$ cat src/rtl/traffic_phase_ctrl_if.sv
// Timer handshake between the phase sequencer (master) and the countdown timer (slave).
interface traffic_phase_ctrl_if;
  logic       start_t;
  logic [3:0] tp_val;
  logic       expired;

  modport master (output start_t, output tp_val, input expired);
  modport slave  (input start_t, input tp_val, output expired);
endinterface

$ cat src/rtl/traffic_phase_ctrl.sv
// Two-road main/side traffic phase sequencer driving an external countdown timer.
// Optional pedestrian walk phase is built in when TRAFFIC_WALK_EN is defined.
module traffic_phase_ctrl #(
  parameter int unsigned T_MAIN_GRN = 8,
  parameter int unsigned T_SIDE_GRN = 5,
  parameter int unsigned T_EXT      = 3,
  parameter int unsigned T_YEL      = 2,
  parameter int unsigned T_RED      = 1,
  parameter int unsigned T_WALK     = 6
) (
  input  logic                 clk,
  input  logic                 reset_n,
  input  logic                 side_car,
  input  logic                 walk_req,
  traffic_phase_ctrl_if.master tmr,
  output logic [2:0]           main_lights,
  output logic [2:0]           side_lights,
  output logic                 walk,
  output logic [2:0]           state_dbg
);

  if (T_MAIN_GRN > 15 || T_SIDE_GRN > 15 || T_EXT > 15 ||
      T_YEL > 15 || T_RED > 15 || T_WALK > 15) begin : g_bad_duration
    $error("traffic_phase_ctrl: phase durations must fit in 4 bits");
  end

  // A zero duration would never expire on the timer, so it is promoted to one tick.
  function automatic logic [3:0] dur(input int unsigned t);
    return (t == 0) ? 4'd1 : t[3:0];
  endfunction

  localparam logic [3:0] D_MAIN = dur(T_MAIN_GRN);
  localparam logic [3:0] D_SIDE = dur(T_SIDE_GRN);
  localparam logic [3:0] D_EXT  = dur(T_EXT);
  localparam logic [3:0] D_YEL  = dur(T_YEL);
  localparam logic [3:0] D_RED  = dur(T_RED);

  typedef enum logic [2:0] {
    MAIN_GRN    = 3'd0,
    MAIN_YEL    = 3'd1,
    RED_TO_SIDE = 3'd2,
    SIDE_GRN    = 3'd3,
    SIDE_YEL    = 3'd4,
    RED_TO_MAIN = 3'd5,
    WALK        = 3'd6
  } state_t;

  function automatic logic [2:0] main_of(input state_t s);
    return (s == MAIN_GRN) ? 3'b001 : (s == MAIN_YEL) ? 3'b010 : 3'b100;
  endfunction

  function automatic logic [2:0] side_of(input state_t s);
    return (s == SIDE_GRN) ? 3'b001 : (s == SIDE_YEL) ? 3'b010 : 3'b100;
  endfunction

  state_t     state, nxt;
  logic       boot, armed, start_q;
  logic [3:0] tp_q, nxt_tp;
  logic       go, qual, sg_entry;
  logic       side_s1, side_s2, side_pend, ext_used;

`ifdef TRAFFIC_WALK_EN
  localparam logic [3:0] D_WALK = dur(T_WALK);
  logic walk_s1, walk_s2, walk_pend, walk_to_side;
`else
  localparam int unsigned unused_t_walk = T_WALK;
  logic unused_walk_req;
  assign unused_walk_req = walk_req;
  assign walk            = 1'b0;
`endif

  assign qual      = armed && !start_q && tmr.expired;
  assign sg_entry  = go && (nxt == SIDE_GRN) && (state != SIDE_GRN);
  assign state_dbg = state;
  assign tmr.start_t = start_q;
  assign tmr.tp_val  = tp_q;

  always_comb begin
    go     = 1'b0;
    nxt    = state;
    nxt_tp = tp_q;
    if (boot) begin
      go = 1'b1; nxt = RED_TO_MAIN; nxt_tp = D_RED;
    end else if (qual) begin
      case (state)
        // Without demand, MAIN_GRN parks with expired still high so the
        // first cycle a pend becomes visible moves on immediately.
        MAIN_GRN: if (side_pend || side_s2) begin
          go = 1'b1; nxt = MAIN_YEL; nxt_tp = D_YEL;
        end
        MAIN_YEL: begin go = 1'b1; nxt = RED_TO_SIDE; nxt_tp = D_RED; end
        RED_TO_SIDE: begin
          go = 1'b1; nxt = SIDE_GRN; nxt_tp = D_SIDE;
`ifdef TRAFFIC_WALK_EN
          if (walk_pend) begin nxt = WALK; nxt_tp = D_WALK; end
`endif
        end
        SIDE_GRN: begin
          go = 1'b1;
          if (side_s2 && !ext_used) begin nxt = SIDE_GRN; nxt_tp = D_EXT; end
          else begin nxt = SIDE_YEL; nxt_tp = D_YEL; end
        end
        SIDE_YEL: begin go = 1'b1; nxt = RED_TO_MAIN; nxt_tp = D_RED; end
        RED_TO_MAIN: begin
          go = 1'b1; nxt = MAIN_GRN; nxt_tp = D_MAIN;
`ifdef TRAFFIC_WALK_EN
          if (walk_pend) begin nxt = WALK; nxt_tp = D_WALK; end
`endif
        end
`ifdef TRAFFIC_WALK_EN
        WALK: begin
          go = 1'b1;
          if (walk_to_side) begin nxt = SIDE_GRN; nxt_tp = D_SIDE; end
          else begin nxt = MAIN_GRN; nxt_tp = D_MAIN; end
        end
`endif
        default: begin go = 1'b1; nxt = RED_TO_MAIN; nxt_tp = D_RED; end
      endcase
    end
  end

  always_ff @(posedge clk or negedge reset_n) begin
    if (!reset_n) begin
      state       <= RED_TO_MAIN;
      boot        <= 1'b1;
      armed       <= 1'b0;
      start_q     <= 1'b0;
      tp_q        <= D_RED;
      main_lights <= 3'b100;
      side_lights <= 3'b100;
      side_s1     <= 1'b0;
      side_s2     <= 1'b0;
      side_pend   <= 1'b0;
      ext_used    <= 1'b0;
`ifdef TRAFFIC_WALK_EN
      walk_s1      <= 1'b0;
      walk_s2      <= 1'b0;
      walk_pend    <= 1'b0;
      walk_to_side <= 1'b0;
      walk         <= 1'b0;
`endif
    end else begin
      side_s1 <= side_car;
      side_s2 <= side_s1;
      boot    <= 1'b0;
      start_q <= go;
      armed   <= !go;
      if (sg_entry)     side_pend <= 1'b0;
      else if (side_s2) side_pend <= 1'b1;
      if (go && nxt == SIDE_GRN) ext_used <= (state == SIDE_GRN);
      if (go) begin
        state       <= nxt;
        tp_q        <= nxt_tp;
        main_lights <= main_of(nxt);
        side_lights <= side_of(nxt);
      end
`ifdef TRAFFIC_WALK_EN
      walk_s1 <= walk_req;
      walk_s2 <= walk_s1;
      if (go && nxt == WALK) walk_pend <= 1'b0;
      else if (walk_s2)      walk_pend <= 1'b1;
      if (go && nxt == WALK) walk_to_side <= (state == RED_TO_SIDE);
      if (go)                walk <= (nxt == WALK);
`endif
    end
  end

endmodule
$ cat src/flat_wrapper.sv
// flat-port wrapper written by rule: the top's interface ports become plain ports
module traffic_phase_ctrl_flat 
#(
  parameter int unsigned T_MAIN_GRN = 8,
  parameter int unsigned T_SIDE_GRN = 5,
  parameter int unsigned T_EXT      = 3,
  parameter int unsigned T_YEL      = 2,
  parameter int unsigned T_RED      = 1,
  parameter int unsigned T_WALK     = 6
)
  (clk, reset_n, side_car, walk_req, main_lights, side_lights, walk, state_dbg, tmr_start_t, tmr_tp_val, tmr_expired);
  traffic_phase_ctrl_if tmr_i ();
  input  logic clk;
  input  logic reset_n;
  input  logic side_car;
  input  logic walk_req;
  output logic [2:0] main_lights;
  output logic [2:0] side_lights;
  output logic walk;
  output logic [2:0] state_dbg;
  output wire logic [$bits(tmr_i.start_t)-1:0] tmr_start_t;
  output wire logic [$bits(tmr_i.tp_val)-1:0] tmr_tp_val;
  input wire logic [$bits(tmr_i.expired)-1:0] tmr_expired;
  assign tmr_start_t = tmr_i.start_t;
  assign tmr_tp_val = tmr_i.tp_val;
  assign tmr_i.expired = tmr_expired;
  traffic_phase_ctrl #(.T_MAIN_GRN(T_MAIN_GRN), .T_SIDE_GRN(T_SIDE_GRN), .T_EXT(T_EXT), .T_YEL(T_YEL), .T_RED(T_RED), .T_WALK(T_WALK)) u_core (.clk(clk), .reset_n(reset_n), .side_car(side_car), .walk_req(walk_req), .tmr(tmr_i), .main_lights(main_lights), .side_lights(side_lights), .walk(walk), .state_dbg(state_dbg));
endmodule
$ cat config.mk
export PLATFORM = ihp-sg13g2
export DESIGN_NAME = traffic_phase_ctrl_flat
export DESIGN_NICKNAME = d
export VERILOG_FILES = /design/src/rtl/traffic_phase_ctrl_if.sv /design/src/rtl/traffic_phase_ctrl.sv /design/src/flat_wrapper.sv
export SDC_FILE = /design/constraint.sdc
export NUM_CORES = 1
export LEC_CHECK = 0
export BUFFER_PORTS_ARGS = -buffer_cell sg13g2_buf_2
export CAP_MARGIN = 30
export CORE_AREA = 18 18 81 84
export DETAILED_ROUTE_END_ITERATION = 6
export DIE_AREA = 0 0 99 102
export PLACE_DENSITY_LB_ADDON = 0.3
export SYNTH_ARGS = -nofsm -noshare
export SYNTH_HDL_FRONTEND = slang
export SYNTH_SLANG_ARGS = --single-unit
$ cat constraint.sdc
create_clock -name clk -period 0.96 [get_ports clk]
set_input_delay 0.048 -clock clk [delete_from_list [all_inputs] [get_ports clk]]
set_output_delay 0.048 -clock clk [all_outputs]
set_load 0.02 [all_outputs]
# Word-level counts from Yosys, hierarchy flattened
# Cells that the tools add are included.
dict set report word_totals {
  inputBits 5
  output_inout_bits 15
  reg_bits 20
}
dict set report op_classes {
  n_eq_ne 9
  muxes 20
  n_reduce_logical 14
}
# op count
set op_table {}
lappend op_table {{$mux W3} 8}
lappend op_table {{$pmux W4 S4} 1}
lappend op_table {{$pmux W3 S5} 1}
lappend op_table {{$mux W4} 3}
lappend op_table {{$eq A3 B2 Y1 const B} 3}
lappend op_table {{$mux W1} 7}
lappend op_table {{$eq A3 B1 Y1 const B} 2}
lappend op_table {{$eq A3 B3 Y1 const B} 2}
lappend op_table {{$logic_not A3 Y1} 2}
lappend op_table {{$logic_and A1 B1 Y1} 5}
lappend op_table {{$reduce_bool A2 Y1} 2}
lappend op_table {{$logic_not A1 Y1} 3}
lappend op_table {{$ne A3 B1 Y1 const B} 1}
lappend op_table {{$ne A3 B2 Y1 const B} 1}
lappend op_table {{$reduce_and A3 Y1} 1}
lappend op_table {{$logic_or A1 B1 Y1} 1}

# Logic depth before layout (Yosys ltp)
# Gate-level depths: netlist of the first run.
dict set report logic_depth {
  word_depth 10
  depth_mapped 6
}

# Worst setup path after synthesis of the first run
# Ideal clock, no wire load.
dict set report synth_path {
  path_kind {reg2reg}
  startpoint {reg u_core.state[1], in the netlist u_core.state_dbg[1]}
  endpoint {reg u_core.main_lights[0]}
  setup_ns 0.134
  stages_incl_launch_ff 6
  arrival_ns 0.933
  period_less_slack_ns 1.067
  n_path_buf 0
  slack_ns -0.107
  required_time_ns 0.826
  cell_sequence {dfrbpq_1 -> nand3b_1 -> or2_1 -> and4_1 -> nand4_1 -> o21ai_1}
}
dict set report synth_between {
  elab_chain_len 6
}
# item line
set synth_lines {}
lappend synth_lines {{from (decl)} traffic_phase_ctrl.sv:56} ;# state_t state, nxt;
lappend synth_lines {{from (signal assigned)} traffic_phase_ctrl.sv:152} ;# state <= nxt;
lappend synth_lines {{$eq A3 B3 Y1, or another cell as far along} traffic_phase_ctrl.sv:85} ;# case (state)
lappend synth_lines {{$pmux W3 S5} traffic_phase_ctrl.sv:85}
lappend synth_lines {{$mux W3} traffic_phase_ctrl.sv:84} ;# end else if (qual) begin
lappend synth_lines {{$mux W3} traffic_phase_ctrl.sv:82} ;# if (boot) begin
lappend synth_lines {{$logic_not A3 Y1} traffic_phase_ctrl.sv:49} ;# return (s == MAIN_GRN) ? 3'b001 : (s == MAIN_YEL) ? 3'b010 : 3'b100;
lappend synth_lines {{$mux W3} traffic_phase_ctrl.sv:49}
lappend synth_lines {{to (signal assigned)} traffic_phase_ctrl.sv:154} ;# main_lights <= main_of(nxt);
lappend synth_lines {{to (decl)} traffic_phase_ctrl.sv:16} ;# output logic [2:0] main_lights,
# Several ways; a longest one is shown, not always the timed one.
# A chain may end at the register's enable or synchronous reset.

# Worst setup path in the final report of the first run
dict set report layout_path {
  startpoint {reg u_core.side_s2}
  endpoint {reg u_core.tp_q[3], in the netlist u_core.tmr.tp_val[3]}
}
dict set report layout_between {
  elab_chain_len 6
}
# item line
set layout_lines {}
lappend layout_lines {{from (decl)} traffic_phase_ctrl.sv:60} ;# logic side_s1, side_s2, side_pend, ext_used;
lappend layout_lines {{from (signal assigned)} traffic_phase_ctrl.sv:144} ;# side_s2 <= side_s1;
lappend layout_lines {{$logic_or A1 B1 Y1 (*)} traffic_phase_ctrl.sv:88} ;# MAIN_GRN: if (side_pend || side_s2) begin
lappend layout_lines {{$mux W1} traffic_phase_ctrl.sv:88}
lappend layout_lines {{$mux W1} traffic_phase_ctrl.sv:85}
lappend layout_lines {{$mux W1} traffic_phase_ctrl.sv:84}
lappend layout_lines {{$mux W1} traffic_phase_ctrl.sv:82}
lappend layout_lines {{$reduce_and A3 Y1 (no line) (*)} n/a}
lappend layout_lines {{to (signal assigned)} traffic_phase_ctrl.sv:153} ;# tp_q <= nxt_tp;
lappend layout_lines {{to (decl)} traffic_phase_ctrl.sv:58} ;# logic [3:0] tp_q, nxt_tp;
# Every way passes the cells marked *; elsewhere a longest branch is shown, timed or not.

==> results.ini, run 1 <==
[sta]
rsz0062_at_grt = yes
drv_fanout = 0
finalMaxSlewViolations = 0
hold_viol = 0
worstMarginPinSlew_ps = 221
fin_crit_ps = 1100
setup_slack_ps = -139
skew_ps = 8.14
min_period_over_period_pct = 114
whs_ps = 67.1
fmax_mhz = 910
setup_viol = 14
max-slew-margin-rel_pct = 91.2

[place]
dpl.hpwl_um = 2450
place_ws_ps = -100
port_buffers = 17
gp_congestion = 0.456

[logic_synthesis]
ys.flop_type = dfrbpq_1
synth_cell_types = 33
post-synth-top-count-cell = dfrbpq_1
ys_seq_elements = 20
yosys-top-cells-area = dfrbpq_1 58%, nand2_1 4.3%, o21ai_1 4.3%
synth_top_cell_area_share_pct = 57.5
synth_top_area_cell = dfrbpq_1
yosys-top-cells-count = 20 x dfrbpq_1, 10 x inv_1, 10 x nand2_1, 8 x o21ai_1, 5 x nand4_1
avgSynthCellArea_um2 = 17.9
seq_area_frac_synth_pct = 57.5
syn_nets = 100
syn_area_mm2 = 0.00170
syn_inst = 95
synth_warnings = 1

[clock_tree]
clkSinkCount = 20
numCtsBuffers = 5
clk_latency_ps = 190
root_buffer = buf_2
cts_tree = built
cts_buffer_depth = 2
path_clk_slew_ps = 60
htreeDepth = 2

[global_routing]
antenna_found_initial = 0
overflow = 0
grt_max_degree = 9
grt_pass1_wl_um = 5080
grtUsageTotal_pct = 4.70
grt_pass1_vias = 859

[detailed_routing]
drc = 0
drtIter0Drc = 63
wl_metal2_um = 1930
routed_wl_um = 3160
vias = 858
wire_per_inst_um = 19.0
metal3WireLength_um = 1140
wl_metal4_um = 93
detail-route-antenna-nets = 0
post_drt_via_cell_ratio = 5.17
dr.pass1.iters = 4

[worst_setup_path]
cp-end-kind = flop
worstPathRequired_ps = 1020
start_kind = flop
crit_fanout = 4
path_class = flop to flop
worst-endpoint-arrival_ps = 1150

[floorplanning]
fp.dieH_um = 102
die_w_um = 99
core_area_mm2 = 0.00401
die_area_mm2 = 0.0101
boundaryPins = 20
tap_cells = 0
start_util_pct = 42.5
rows = 17

[flow_run]
timing.max_cap.violations = 0

[layout]
ff_latch_area_um2 = 987
fillers = 229
drive_above_1_share_pct = 33.7
syn2layout_area_growth_pct = 38.8
multi_input_area_um2 = 664
finish.net_count = 171
diodes = 0

[power]
leakage_nw = 114
ir_drop_mv = 4.57
p_per_area_mw_per_mm2 = 664

[status]
violations = setup timing
outcome = finished, violations left

[worst_hold_path]
hold_path.class = input pin to async pin

==> logic make-up after synthesis <==
group	share of synthesized area (%)
simple gates	22.4
flops	57.5
compound gates	9.48
buf+inv	5.86
xor+xnor	1.70
mux	2.24
other cells	0.852
==> metal layers <==
metal   global-route usage, %  part of all wire, %
Metal5                      0                    0
Metal4                      0                  2.9
Metal3                   6.28                   36
Metal2                   13.3                   61
==> worst max-delay path, stage by stage, from the launching register on <==
cell,delay [ps]
dfrbpq_1,190
nor2b_2,90
o21ai_1,130
and4_1,200
nand4_1,130
buf_4,120
o21ai_1,100
==> path summary, 6_finish.rpt <==
check | start | end | slack (ps) | cells past startpoint
min in group clk | u_core.side_s1$_DFF_PN0_ | u_core.side_s2$_DFF_PN0_ | 210 | 0
hold reg to reg | u_core.side_s1$_DFF_PN0_ | u_core.side_s2$_DFF_PN0_ | 210 | 0
max in group asynchronous | reset_n | u_core.side_lights[1]$_DFFE_PN0P_ | 600 | 2
hold / removal | reset_n | u_core.side_lights[0]$_DFFE_PN0P_ | 70 | 1
setup / recovery | u_core.side_s2$_DFF_PN0_ | u_core.tmr.tp_val[3]$_DFFE_PN0P_ | -140 | 6
setup reg to reg | u_core.side_s2$_DFF_PN0_ | u_core.tmr.tp_val[3]$_DFFE_PN0P_ | -140 | 6
==> cell type report <==
class / instances / share of cell area, %
multi-input cells: 59 / 28.1
repair buffers: 66 / 23.9
inverters: 12 / 3.07
flip-flops and latches: 20 / 41.7
tie cells: 2 / 0.614
clock buffers: 7 / 2.53
==> metrics by stage <==
step	cells	instance area [um^2]	utilization (%)	TNS (ps)	power (mW)
floorplan	95	1720	-	-63.3	1.22
detailed placement	149	2130	53.2	-842	1.28
CTS	163	2290	57.0	-616	1.58
global route	166	2360	59.0	-2430	1.63
global placement	149	2130	53.2	-451	1.27
finish	166	2360	59.0	-1110	1.57
==> registers in the layout, indices dropped and copies added, names as in the netlist <==
name,count
u_core.tmr.start_t,1
u_core.state_dbg,3
u_core.side_lights,3
u_core.main_lights,3
u_core.armed,1
u_core.side_pend,1
u_core.boot,1
u_core.tmr.tp_val,4
u_core.side_s1,1
u_core.ext_used,1
u_core.side_s2,1
==> power by group <==
group | switching (mW) | internal (mW)
sequential | 0.0102 | 1.14
clock | 0.171 | 0.127
combinational | 0.0695 | 0.0548
==> layout by cell type, fill, tap and decap left out, types with 2 or more instances in the layout <==
cell type / synthesis / routed
buf_1: 1 / 43
buf_2: 0 / 26
dfrbpq_1: 20 / 16
inv_1: 10 / 10
o21ai_1: 8 / 8
nand2_2: 1 / 6
a21oi_2: 1 / 5
nand4_1: 5 / 5
nand2_1: 10 / 5
nor2_2: 3 / 4
or2_1: 4 / 4
dfrbpq_2: 0 / 4
nand3b_1: 2 / 2
nor3_2: 1 / 2
and2_1: 2 / 2
buf_8: 1 / 2
==> what timing repair did <==
action | CTS | global route
setup endpoints to repair | 16 | 16
endpoints found under the hold margin | 1 | 0
gates resized for setup | 6 | 13
hold buffers | 1 | 0
setup buffers | 6 | 7
pin swaps | 8 | 15
(Power assumes the default switching activity.)
==> run 2, diff against run 1 <==
Settings changed: CTS_BUF_LIST set to sg13g2_buf_16.
==> results.ini, run 2 (synthesis results as in run 1) <==
[place]
place_ws_ps = -100
gp_congestion = 0.456
port_buffers = 17
dpl.hpwl_um = 2450
dp_cells = 149

[power]
ir_drop_mv = 5.52
leakage_nw = 109
power_mw = 2.31
p_per_area_mw_per_mm2 = 919

[worst_hold_path]
hold_path.class = input pin to async pin

[worst_setup_path]
worstPathRequired_ps = 960
start_kind = flop
path_cells = buf_1 -> o21ai_1 -> or2_1 -> nand4_1 -> buf_4 -> o21ai_1
cp-end-kind = flop
cp_common_cell = o21ai_1
critical_path.max_stage_delay_ps = 200
worst-endpoint-arrival_ps = 1060
path_class = flop to flop
crit_fanout = 6
reg2reg_depth = 6
slowest_stage = dfrbpq_2

[clock_tree]
root_buffer = buf_16
htreeDepth = 2
numCtsBuffers = 5
cts_buffer_depth = 2
clkSinkCount = 20
clk_latency_ps = 130
cts_tree = built
path_clk_slew_ps = 20

[sta]
max-slew-margin-rel_pct = 91.1
setup_slack_ps = -109
skew_ps = 1.24
fmax_mhz = 936
min_period_over_period_pct = 111
worstMarginPinSlew_ps = 223
drv_fanout = 0
setup_viol = 13
fin_crit_ps = 1070
hold_viol = 0
whs_ps = 132
finalMaxSlewViolations = 0
rsz0062_at_grt = yes

[global_routing]
busiest_layer = Metal2
grt_util_metal3_pct = 6.43
antenna_found_initial = 0
overflow = 0
grt_use_metal2_pct = 13.1
grt_pass1_vias = 848
use_metal4_pct = 0
grt_pass1_wl_um = 5030
grt_max_degree = 9
grtUsageTotal_pct = 4.71

[detailed_routing]
detail-route-antenna-nets = 0
routed_wl_um = 3230
drtIter0Drc = 50
drc = 0
dr.pass1.iters = 4
post_drt_via_cell_ratio = 5.13
vias = 852
wire_per_inst_um = 19.5

[flow_run]
timing.max_cap.violations = 0

[layout]
instances_no_fill = 166
finish.net_count = 171
largest_reg_flops = 4
final_common_cell = buf_1
diodes = 0
final_core_util_pct = 62.8
layout.cells.most_common_list = 39 x buf_1, 24 x buf_2, 15 x dfrbpq_1
syn2layout_area_growth_pct = 47.8
drive_above_1_share_pct = 33.7

[floorplanning]
die_area_mm2 = 0.0101
die_w_um = 99
core_area_mm2 = 0.00401
fp.dieH_um = 102
tap_cells = 0
start_util_pct = 42.5
rows = 17
boundaryPins = 20

[status]
outcome = finished, violations left
violations = setup timing

-- run 2: changes by cell type in the layout (fill, tap and decap cells not counted) --
cell      delta
a21oi_2      -2
a21oi_1      +2
buf_16       +5
dfrbpq_1     -1
nand2_1      +1
dfrbpq_2     +1
buf_8        -1
nand2_2      -1
inv_1        +2
buf_1        -4
buf_2        -2
-- run 2: power breakdown --
| part | switching, mW | internal [mW] |
|---|---|---|
| Sequential | 0.0101 | 1.15 |
| Combinational | 0.0690 | 0.0546 |
| Clock | 0.268 | 0.763 |
| Total | 0.347 | 1.97 |
-- run 2: worst max-delay path, delay by kind of cell, from the launching register on --
| kind | cells | cell delay, ps |
|---|---|---|
| AO/OA/AOI/OAI | 2 | 260 |
| AND/OR/NAND/NOR | 2 | 290 |
| flip-flops | 1 | 200 |
| buffers and inverters | 2 | 190 |
-- run 2: path summary, 6_finish.rpt --
check	startpoint	to	slack [ps]
hold reg to reg	u_core.side_s1$_DFF_PN0_	u_core.side_s2$_DFF_PN0_	200
min in group clk	u_core.side_s1$_DFF_PN0_	u_core.side_s2$_DFF_PN0_	200
setup / recovery	u_core.state_dbg[1]$_DFFE_PN0P_	u_core.tmr.tp_val[3]$_DFFE_PN0P_	-110
setup reg to reg	u_core.state_dbg[1]$_DFFE_PN0P_	u_core.tmr.tp_val[3]$_DFFE_PN0P_	-110
hold / removal	reset_n	u_core.tmr.start_t$_DFF_PN0_	130
max in group asynchronous	reset_n	u_core.state_dbg[1]$_DFFE_PN0P_	540
-- run 2: area by class of cell --
| class | count | area (um^2) |
|---|---|---|
| multi-input cells | 59 | 650 |
| repair buffers | 66 | 555 |
| tie cells | 2 | 14.5 |
| clock buffers | 5 | 227 |
| clock inverters | 2 | 10.9 |
| fillers | 216 | 1490 |
| inverters | 12 | 72.6 |
| flip-flops and latches | 20 | 989 |
-- run 2: repair_timing --
item                       4_1_cts  5_1_grt
hold buffers                     1        0
setup endpoints to repair       16       16
pin swaps                        8       16
hold endpoints to repair         1        0
setup buffers                    4       10
resized for setup                4       15
-- run 2: per-layer routing --
layer / part of all wire [%] / routed length (um)
Metal5: 0 / 0
Metal4: 3.1 / 101
Metal3: 35 / 1150
Metal2: 61 / 1980
-- run 2: stage by stage --
stage | cell area (um^2) | setup TNS, ps
CTS | 2430 | -352
finish | 2520 | -626
detailed placement | 2130 | -842
global placement | 2130 | -451
floorplan | 1720 | -63.3
global route | 2520 | -1910
==> run 3, diff against run 2 <==
Clock period 0.96 ns to 1.3 ns, I/O delays scaled along.
==> results.ini, run 3 (synthesis results as in run 1) <==
[floorplanning]
tap_cells = 0
die_w_um = 99
core_area_mm2 = 0.00401
rows = 17
boundaryPins = 20
die_area_mm2 = 0.0101
fp.dieH_um = 102
start_util_pct = 42.5

[layout]
layout.cells.most_common_list = 20 x dfrbpq_1, 17 x buf_2, 10 x inv_1, 10 x nand2_1, 8 x o21ai_1
diodes = 0
stdcell_area_mm2 = 0.00210
largest_reg_flops = 4
drive_above_1_share_pct = 28.1
syn2layout_area_growth_pct = 23.5
final_common_cell = dfrbpq_1
finish.net_count = 128

[worst_hold_path]
hold_path.class = input pin to flop

[power]
p_per_area_mw_per_mm2 = 790
power_mw = 1.66
ir_drop_mv = 7.97
leakage_nw = 131

[sta]
skew_ps = 0.637
fmax_mhz = 897
fin_tns_setup_ps = 0
min_period_over_period_pct = 85.7
rsz0062_at_grt = no
max-slew-margin-rel_pct = 90.9
worstMarginPinSlew_ps = 227
drv_fanout = 0
finalMaxSlewViolations = 0
fin_crit_ps = 1110
whs_ps = 21.3
setup_slack_ps = 185
setup_viol = 0
hold_viol = 0

[detailed_routing]
vias = 697
drc = 0
routed_wl_um = 2730
wire_per_inst_um = 22.5
post_drt_via_cell_ratio = 5.76
drtIter0Drc = 84
dr.pass1.iters = 4
detail-route-antenna-nets = 0

[worst_setup_path]
path_class = flop to flop
crit_family = simple AND/OR/NAND/NOR gates
path_cells = inv_1 -> nor3_1 -> or2_1 -> nand4_1 -> buf_4 -> o21ai_1
cp-end-kind = flop
start_kind = flop
slowest_stage = dfrbpq_1
crit_buf_inv = 2
crit_fanout = 7
worstPathRequired_ps = 1300
worst-endpoint-arrival_ps = 1120
critical_path.max_stage_delay_ps = 250

[global_routing]
grt_max_degree = 9
grtUsageTotal_pct = 4.22
grt_pass1_wl_um = 4490
antenna_found_initial = 0
grt_pass1_vias = 740
overflow = 0

[place]
place_ws_ps = 91.4
place_area_mm2 = 0.00186
dpl.hpwl_um = 2100
gp_congestion = 0.490
port_buffers = 17

[clock_tree]
root_buffer = buf_16
htreeDepth = 2
numCtsBuffers = 5
clk_latency_ps = 130
ctsResizeCount = 0
cts_buffer_depth = 2
path_clk_slew_ps = 20
cts_tree = built
clkSinkCount = 20

[flow_run]
timing.max_cap.violations = 0

[status]
outcome = finished clean

-- run 3: cell count changes in the layout (fill, tap and decap cells not counted), moves of 2 or more --
| cell | previous run | this run |
|---|---|---|
| buf_2 | 24 | 17 |
| a21oi_2 | 3 | 1 |
| dfrbpq_1 | 15 | 20 |
| buf_1 | 39 | 5 |
| a21oi_1 | 2 | 4 |
| nand2_1 | 6 | 10 |
| inv_1 | 12 | 10 |
| nand2_2 | 5 | 1 |
| dfrbpq_2 | 5 | 0 |
-- run 3: per-stage QoR --
stage,instances,utilization (%)
CTS,120,52.1
global route,121,52.5
floorplan,95,-
finish,121,52.5
detailed placement,115,46.5
global placement,115,46.5
-- run 3: worst paths after layout --
path,cells after the start,to,start,slack (ps)
min in group asynchronous,1,u_core.tmr.tp_val[3]$_DFFE_PN0P_,reset_n,170
setup reg to reg,6,u_core.side_lights[2]$_DFFE_PN1P_,u_core.state_dbg[1]$_DFFE_PN0P_,190
setup / recovery,6,u_core.side_lights[2]$_DFFE_PN1P_,u_core.state_dbg[1]$_DFFE_PN0P_,190
hold / removal,1,u_core.side_s1$_DFF_PN0_,side_car,20
max in group asynchronous,2,u_core.main_lights[2]$_DFFE_PN1P_,reset_n,830
hold reg to reg,0,u_core.side_s2$_DFF_PN0_,u_core.side_s1$_DFF_PN0_,190
-- run 3: area by class of cell --
cell class	count	area, um^2
inverter	12	68.9
timing repair buffer	23	205
fill	235	1910
sequential	20	980
clock buffer	5	227
tie	2	14.5
multi-input combinational	59	610
-- run 3: repair_timing --
action	in CTS	in global routing
setup buffers	0	1
setup endpoints to repair	0	4
hold buffers	0	0
-- run 3: power by group --
group          internal (mW)  switching, mW
Combinational         0.0240         0.0417
Sequential             0.846        0.00879
Clock                  0.559          0.183
-- run 3: routing by layer --
layer,vias to the layer above,track usage [%],wire length (um)
Metal1,383,-,-
Metal2,306,10.7,1530
Metal5,-,0,0
Metal4,0,0,23
Metal3,8,6.58,1170
